--- src/rtl/nios_system_sysid_ext_if.sv ---
// Avalon-MM slave port bundle for the extended system-ID block.
interface nios_system_sysid_ext_if;
    logic [2:0]  address;
    logic        read;
    logic        write;
    logic [31:0] writedata;
    logic [3:0]  byteenable;
    logic [31:0] readdata;
    logic        readdatavalid;

    modport master (
        output address, read, write, writedata, byteenable,
        input  readdata, readdatavalid
    );

    modport slave (
        input  address, read, write, writedata, byteenable,
        output readdata, readdatavalid
    );
endinterface

--- src/rtl/nios_system_sysid_ext.sv ---
// System ID/info slave: ID, timestamp, caps, coherent uptime counter, CTRL, optional scratch (SYSID_SCRATCH_EN).
// Latency: registered read data, readdatavalid one cycle after an accepted read.
// Backpressure: none; no waitrequest, every strobe is accepted in the cycle it is presented.
module nios_system_sysid_ext #(
    parameter logic [31:0] SYS_ID    = 32'h5716_3A7B,
    parameter logic [31:0] TIMESTAMP = 32'h0,
    parameter logic [15:0] CAPS      = 16'h0001,
    parameter int          COUNT_W   = 64
) (
    input  logic                   clock,
    input  logic                   reset,
    nios_system_sysid_ext_if.slave bus
);

    localparam int          HI_W      = COUNT_W - 32;
    localparam logic [7:0]  COUNT_W_B = 8'(COUNT_W);
    localparam logic [2:0]  A_SYS_ID  = 3'd0;
    localparam logic [2:0]  A_TSTAMP  = 3'd1;
    localparam logic [2:0]  A_CAPS    = 3'd2;
    localparam logic [2:0]  A_UP_LO   = 3'd3;
    localparam logic [2:0]  A_UP_HI   = 3'd4;
    localparam logic [2:0]  A_SCRATCH = 3'd5;
    localparam logic [2:0]  A_CTRL    = 3'd6;

`ifdef SYSID_SCRATCH_EN
    localparam logic SCRATCH_PRESENT = 1'b1;
`else
    localparam logic SCRATCH_PRESENT = 1'b0;
`endif

    logic [COUNT_W-1:0] cnt;
    logic [HI_W-1:0]    shadow;
    logic               freeze;
    logic [31:0]        scratch_rd;
    logic [31:0]        rd_mux;
    logic               rd_acc;
    logic               ctrl_wr;
    logic               clear;

    // A read colliding with a write is dropped; the write still lands.
    assign rd_acc  = bus.read & ~bus.write;
    assign ctrl_wr = bus.write && (bus.address == A_CTRL) && bus.byteenable[0];
    assign clear   = ctrl_wr & bus.writedata[0];

    always_ff @(posedge clock or posedge reset) begin
        if (reset) begin
            cnt <= '0;
        end else if (clear) begin
            cnt <= '0;
        end else if (!freeze) begin
            cnt <= cnt + COUNT_W'(1);
        end
    end

    always_ff @(posedge clock or posedge reset) begin
        if (reset) begin
            freeze <= 1'b0;
        end else if (ctrl_wr) begin
            freeze <= bus.writedata[1];
        end
    end

    // High word is captured from the same snapshot that the low-word read returns.
    always_ff @(posedge clock or posedge reset) begin
        if (reset) begin
            shadow <= '0;
        end else if (rd_acc && (bus.address == A_UP_LO)) begin
            shadow <= cnt[COUNT_W-1:32];
        end
    end

`ifdef SYSID_SCRATCH_EN
    logic [31:0] scratch;

    always_ff @(posedge clock or posedge reset) begin
        if (reset) begin
            scratch <= '0;
        end else if (bus.write && (bus.address == A_SCRATCH)) begin
            for (int b = 0; b < 4; b++) begin
                if (bus.byteenable[b]) begin
                    scratch[b*8 +: 8] <= bus.writedata[b*8 +: 8];
                end
            end
        end
    end

    assign scratch_rd = scratch;
`else
    logic unused_bits;

    assign scratch_rd  = '0;
    assign unused_bits = ^{bus.writedata[31:2], bus.byteenable[3:1]};
`endif

    always_comb begin
        rd_mux = '0;
        case (bus.address)
            A_SYS_ID:  rd_mux = SYS_ID;
            A_TSTAMP:  rd_mux = TIMESTAMP;
            A_CAPS:    rd_mux = {COUNT_W_B, 7'b0, SCRATCH_PRESENT, CAPS};
            A_UP_LO:   rd_mux = cnt[31:0];
            A_UP_HI:   rd_mux = 32'(shadow);
            A_SCRATCH: rd_mux = scratch_rd;
            A_CTRL:    rd_mux = {30'b0, freeze, 1'b0};
            default:   rd_mux = '0;
        endcase
    end

    always_ff @(posedge clock or posedge reset) begin
        if (reset) begin
            bus.readdata      <= '0;
            bus.readdatavalid <= 1'b0;
        end else begin
            bus.readdatavalid <= rd_acc;
            if (rd_acc) begin
                bus.readdata <= rd_mux;
            end
        end
    end

endmodule

--- src/flat_wrapper.sv ---
// flat-port wrapper written by rule: the top's interface ports become plain ports
module nios_system_sysid_ext_flat 
#(
    parameter logic [31:0] SYS_ID    = 32'h5716_3A7B,
    parameter logic [31:0] TIMESTAMP = 32'h0,
    parameter logic [15:0] CAPS      = 16'h0001,
    parameter int          COUNT_W   = 64
)
  (clock, reset, bus_address, bus_read, bus_write, bus_writedata, bus_byteenable, bus_readdata, bus_readdatavalid);
  nios_system_sysid_ext_if bus_i ();
  input  logic clock;
  input  logic reset;
  input wire logic [$bits(bus_i.address)-1:0] bus_address;
  input wire logic [$bits(bus_i.read)-1:0] bus_read;
  input wire logic [$bits(bus_i.write)-1:0] bus_write;
  input wire logic [$bits(bus_i.writedata)-1:0] bus_writedata;
  input wire logic [$bits(bus_i.byteenable)-1:0] bus_byteenable;
  output wire logic [$bits(bus_i.readdata)-1:0] bus_readdata;
  output wire logic [$bits(bus_i.readdatavalid)-1:0] bus_readdatavalid;
  assign bus_i.address = bus_address;
  assign bus_i.read = bus_read;
  assign bus_i.write = bus_write;
  assign bus_i.writedata = bus_writedata;
  assign bus_i.byteenable = bus_byteenable;
  assign bus_readdata = bus_i.readdata;
  assign bus_readdatavalid = bus_i.readdatavalid;
  nios_system_sysid_ext #(.SYS_ID(SYS_ID), .TIMESTAMP(TIMESTAMP), .CAPS(CAPS), .COUNT_W(COUNT_W)) u_core (.clock(clock), .reset(reset), .bus(bus_i));
endmodule
--- config.mk ---
export PLATFORM = ihp-sg13g2
export DESIGN_NAME = nios_system_sysid_ext_flat
export DESIGN_NICKNAME = d
export VERILOG_FILES = /design/src/rtl/nios_system_sysid_ext_if.sv /design/src/rtl/nios_system_sysid_ext.sv /design/src/flat_wrapper.sv
export SDC_FILE = /design/constraint.sdc
export NUM_CORES = 1
export LEC_CHECK = 0
export BUFFER_PORTS_ARGS = -buffer_cell sg13g2_buf_4
export CORE_MARGIN = 25
export CORE_UTILIZATION = 40
export CTS_CLUSTER_DIAMETER = 30
export DETAILED_ROUTE_END_ITERATION = 6
export PLACE_DENSITY = 0.59
export SLEW_MARGIN = 20
export SYNTH_ARGS = -nofsm -noshare
export SYNTH_HDL_FRONTEND = slang
export SYNTH_SLANG_ARGS = --single-unit
--- constraint.sdc ---
create_clock -name clock -period 9.4 [get_ports clock]
set_clock_uncertainty 0.15 [all_clocks]
set_input_delay 1.88 -clock clock [delete_from_list [all_inputs] [get_ports clock]]
set_output_delay 1.88 -clock clock [all_outputs]
set_load 0.03 [all_outputs]
## Word-level counts from Yosys, hierarchy flattened

Cells that the tools add are included.

- Register bits after elaboration: 130
- Input port bits: 43

- Add/subtract/negate cells: 1
- Equality and inequality tests: 5
- Muxes and demuxes: 3
- Bitwise gates (word level): 3
- Reduce and logical (&&, ||, !) cells: 4

Operators by type and width:

| operator | number |
|---|---|
| case mux 32 bit (5 select lines) | 1 |
| two-way mux 64 bit | 2 |
| adder 64 x 1 -> 64 bit, second input constant | 1 |
| == test 3 x 2 -> 1 bit, second input constant | 2 |
| == test 3 bit, second input constant | 2 |
| logical AND 1 bit | 3 |
| zero test 3 bit | 1 |
| AND 1 bit | 2 |
| != test 2 bit, second input constant | 1 |
| inverter 1 bit | 1 |

## Longest topological paths before layout

- Depth after elaboration: 5
- Gate-level depth with buffers: 10
- Gate-level depth less buffers: 6

## Worst setup path after synthesis

No wires, ideal clock.

- Path type: input port to flip-flop
- Start: in bus_write
- End: reg u_core.shadow[0]
- Data arrival time: 2,830 ps
- Path slack: 6,298 ps
- Stages: 8
- Buffers on the path: 4
- Cells stage by stage: nand2b_1 > buf_1 > inv_1 > and4_1 > buf_1 > buf_2 > buf_2 > mux2_1

- Longest elaborated chain between the ends: 3

RTL lines:

| item | line | source |
|---|---|---|
| start: declaration | flat_wrapper.sv:15 | `input wire logic [$bits(bus_i.write)-1:0] bus_write;` |
| inverter 1 bit | nios_system_sysid_ext.sv:41 | `assign rd_acc = bus.read & ~bus.write;` |
| AND 1 bit | nios_system_sysid_ext.sv:41 |  |
| logical AND 1 bit | nios_system_sysid_ext.sv:67 | `end else if (rd_acc && (bus.address == A_UP_LO)) begin` |
| end signal: assignment | nios_system_sysid_ext.sv:68 | `shadow <= cnt[COUNT_W-1:32];` |
| end: declaration | nios_system_sysid_ext.sv:32 | `logic [HI_W-1:0] shadow;` |

No other way between the ends.
A chain may end at the register's enable or synchronous reset.

## Worst setup path after layout

- Start: in bus_write
- End: reg u_core.bus.readdata[14] (netlist name)

- Longest elaborated chain between the ends: 2

RTL lines:

| item | line |
|---|---|
| inverter 1 bit | nios_system_sysid_ext.sv:41 |
| AND 1 bit | nios_system_sysid_ext.sv:41 |

No other way between the ends.

==> impl_metrics.py <==
metrics = {
    "clocking": {
        "clock_path_buffers": 3,
        "tritoncts": "built",
        "cts-resized-gates": 0,
        "clk-insertion-delay-late_ns": 0.36,
        "clk_pin_slew_ns": 0.02,
        "cts_inserted_buffers": 49,
        "cts_root_buf": "buf_8",
        "cts_setup_buffers": 0,
        "cts_sinks": 130,
        "h-tree-depth": 5,
        "holdBufCountCts": 0,
    },
    "sta": {
        "final-setup-viol-count": 0,
        "final.setup.tns_ns": 0,
        "worstMarginPinSlew_ns": 0.3808,
        "hold_violations": 0,
        "fanout_violations": 1,
        "fmax_mhz": 275.7,
        "timing.hold.ws_ns": 0.1341,
        "rsz0062_at_grt": "false",
        "post-route-period-util_pct": 38.59,
        "fin_crit_ns": 3.628,
        "slew_viol_final": 0,
        "slew_headroom_pct": 84.81,
    },
    "die": {
        "die_y_um": 216.4,
        "dieWidth_um": 216.4,
        "taps": 0,
        "die_area_sq_um": 46840,
        "fp-row-count": 43,
        "start_util_pct": 41.16,
        "ios": 76,
        "coreArea_sq_um": 26920,
    },
    "yosys": {
        "synthCells": 604,
        "yosysTopAreaCell": "dfrbpq_1",
        "ys_warn_count": 1,
        "yosysUniqueCellTypes": 30,
        "syn_avg_cell_area_sq_um": 18.34,
        "synth_area_sq_um": 11080,
        "ys_ff_latch": 130,
        "synth_top_area_share_pct": 57.49,
        "synth_fp_nets": 647,
        "synthTopCellsByArea": "dfrbpq_1, nor2_1, xor2_1",
        "synth-seq-area-share_pct": 57.49,
    },
    "drt": {
        "first_iter_violations": 166,
        "wirelength_um": 18760,
        "wl_per_cell_um": 26.50,
        "drc": 0,
        "dr_total_vias": 4394,
        "antenna_left": 0,
        "drtPass1Iterations": 4,
        "viasPerCell": 6.206,
    },
    "min_path": {
        "hp-class": "flip-flop to flip-flop",
    },
    "power_and_ir_drop": {
        "powerDensity_nw_per_um2": 139.5,
        "p_leak_nw": 951.4,
        "vdd_ir_drop_max_mv": 2.147,
    },
    "job": {
        "max_cap_violations": 0,
    },
    "setup_path": {
        "path_buf_inv": 7,
        "critical_path_class": "input pin to flip-flop",
        "required_ns": 9.48,
        "worst_setup_path_end_kind": "flip-flop",
        "crit_chain": "buf_4, nand2b_1, inv_1, and4_1, buf_1, buf_1, buf_1, buf_1, buf_1, a22oi_1, o21ai_1",
        "start_kind": "input pin",
        "slowest_delay_ns": 0.29,
        "critPathMaxFanout": 8,
        "cpMostUsedCell": "buf_1",
        "cp.arrival_ns": 3.70,
        "slowest_stage": "nand2b_1",
        "critPathTopFamily": "buffers and inverters",
    },
    "finish": {
        "drive_gt1_share_pct": 13.84,
        "n_fill_cell": 1512,
        "seq_area_sq_um": 6369,
        "final_area_sq_um": 13140,
        "final_cell_count_no_fill": 708,
        "final_cell_mix": "dfrbpq_1, nor2_1, inv_1, buf_1, buf_4",
        "nNetsFinal": 751,
        "mostFrequentLayoutCell": "dfrbpq_1",
        "syn2layout_area_growth_pct": 18.64,
        "antenna_cells": 0,
        "multi_input_comb_area_sq_um": 3926,
    },
    "place": {
        "routabilityCongestion": 0.4715,
        "placed_cells": 657,
        "hpwl_um": 14190,
        "placed_cell_area_sq_um": 11630,
        "portBuffers": 42,
    },
    "status": {
        "failed_checks": "max-fanout violations",
        "run_status": "complete, but fails checks",
    },
    "global_routing": {
        "antenna_found_initial": 0,
        "grt_max_degree": 17,
        "grt_pass1_wl_um": 29850,
        "grt_pass1_vias": 4590,
        "overflow": 0,
        "grt_usage_pct": 5.412,
    },
}
## Yosys cell counts
master and n:
a21o_1 3, a21oi_1 23, a221oi_1 15, a22oi_1 17
and2_1 8, and3_1 6, and4_1 7, buf_1 28
buf_2 6, buf_4 2, buf_8 7, dfrbpq_1 130
inv_1 61, mux2_1 19, nand2_1 37, nand2b_1 3
nand3_1 26, nand4_1 16, nor2_1 68, nor2_2 2
nor2b_1 3, nor3_1 8, nor3_2 3, nor4_1 6
nor4_2 2, o21ai_1 38, or2_1 1, or3_1 4
xnor2_1 27, xor2_1 28
## final timing paths
check	start	end	slack, ns	cells after the start
max	bus_write	u_core.bus.readdata[14]	5.77	11
min reg2reg	u_core.bus.readdata[30]	u_core.bus.readdata[30]	0.13	2
min	u_core.bus.readdata[30]	u_core.bus.readdata[30]	0.13	2
min in group asynchronous	reset	u_core.bus.readdata[11]	1.67	2
max reg2reg	u_core.cnt[21]	u_core.cnt[35]	7.35	7
max in group asynchronous	reset	u_core.cnt[2]	6.50	6
## worst register-to-register path, stage by stage, from the launching register on
cell	delay, ns
dfrbpq_1	0.23
nand4_1	0.24
nor4_1	0.31
nand4_1	0.39
buf_1	0.23
nor4_1	0.21
xnor2_1	0.14
nor2_1	0.05
## layer usage
layer   GRT usage [%]  up-vias  wire length (um)
Metal1              -     2343                 -
Metal2          13.15     2003              9976
Metal4              0        2               196
Metal3          8.930       46              8581
Metal5              0        -                 3
## cell families (layout without fill, tap and decap cells)
kind of cell           count (synthesis)  in the layout  share of synthesized area (%)
AND/OR/NAND/NOR                      200            200                          16.15
multiplexers                          19             19                          3.112
AO/OA/AOI/OAI                         96             96                          8.969
flip-flops                           130            130                          57.49
buffers and inverters                104            208                          7.075
XOR/XNOR                              55             55                          7.206
## power by group
group | total (mW) | internal [mW] | switching (mW)
registers | 0.977 | 0.909 | 0.0684
clock network | 0.702 | 0.504 | 0.198
logic | 0.154 | 0.0758 | 0.0785
## stage by stage
step                worst slack [ns]  utilization, %  power [mW]
floorplan                      4.940               -       1.084
global placement               5.441           43.20       1.134
detailed placement             5.450           43.20       1.139
CTS                            5.843           48.83       1.844
global route                   5.696           48.83       1.897
finish                         5.772           48.83       1.834
## state kept, by name (all words and copies together) (netlist names)
name and cells:
u_core.shadow 32, u_core.freeze 1, u_core.cnt 64, u_core.bus.readdatavalid 1, u_core.bus.readdata 32
## final cells by class
| cell class | count | share of cell area (%) |
|---|---|---|
| inverter | 61 | 2.526 |
| sequential | 130 | 48.45 |
| timing repair buffer | 96 | 7.620 |
| clock buffer | 49 | 11.44 |
| clock inverter | 2 | 0.08283 |
| multi-input combinational | 370 | 29.87 |
Note: power is estimated with default switching activity, not from simulation.
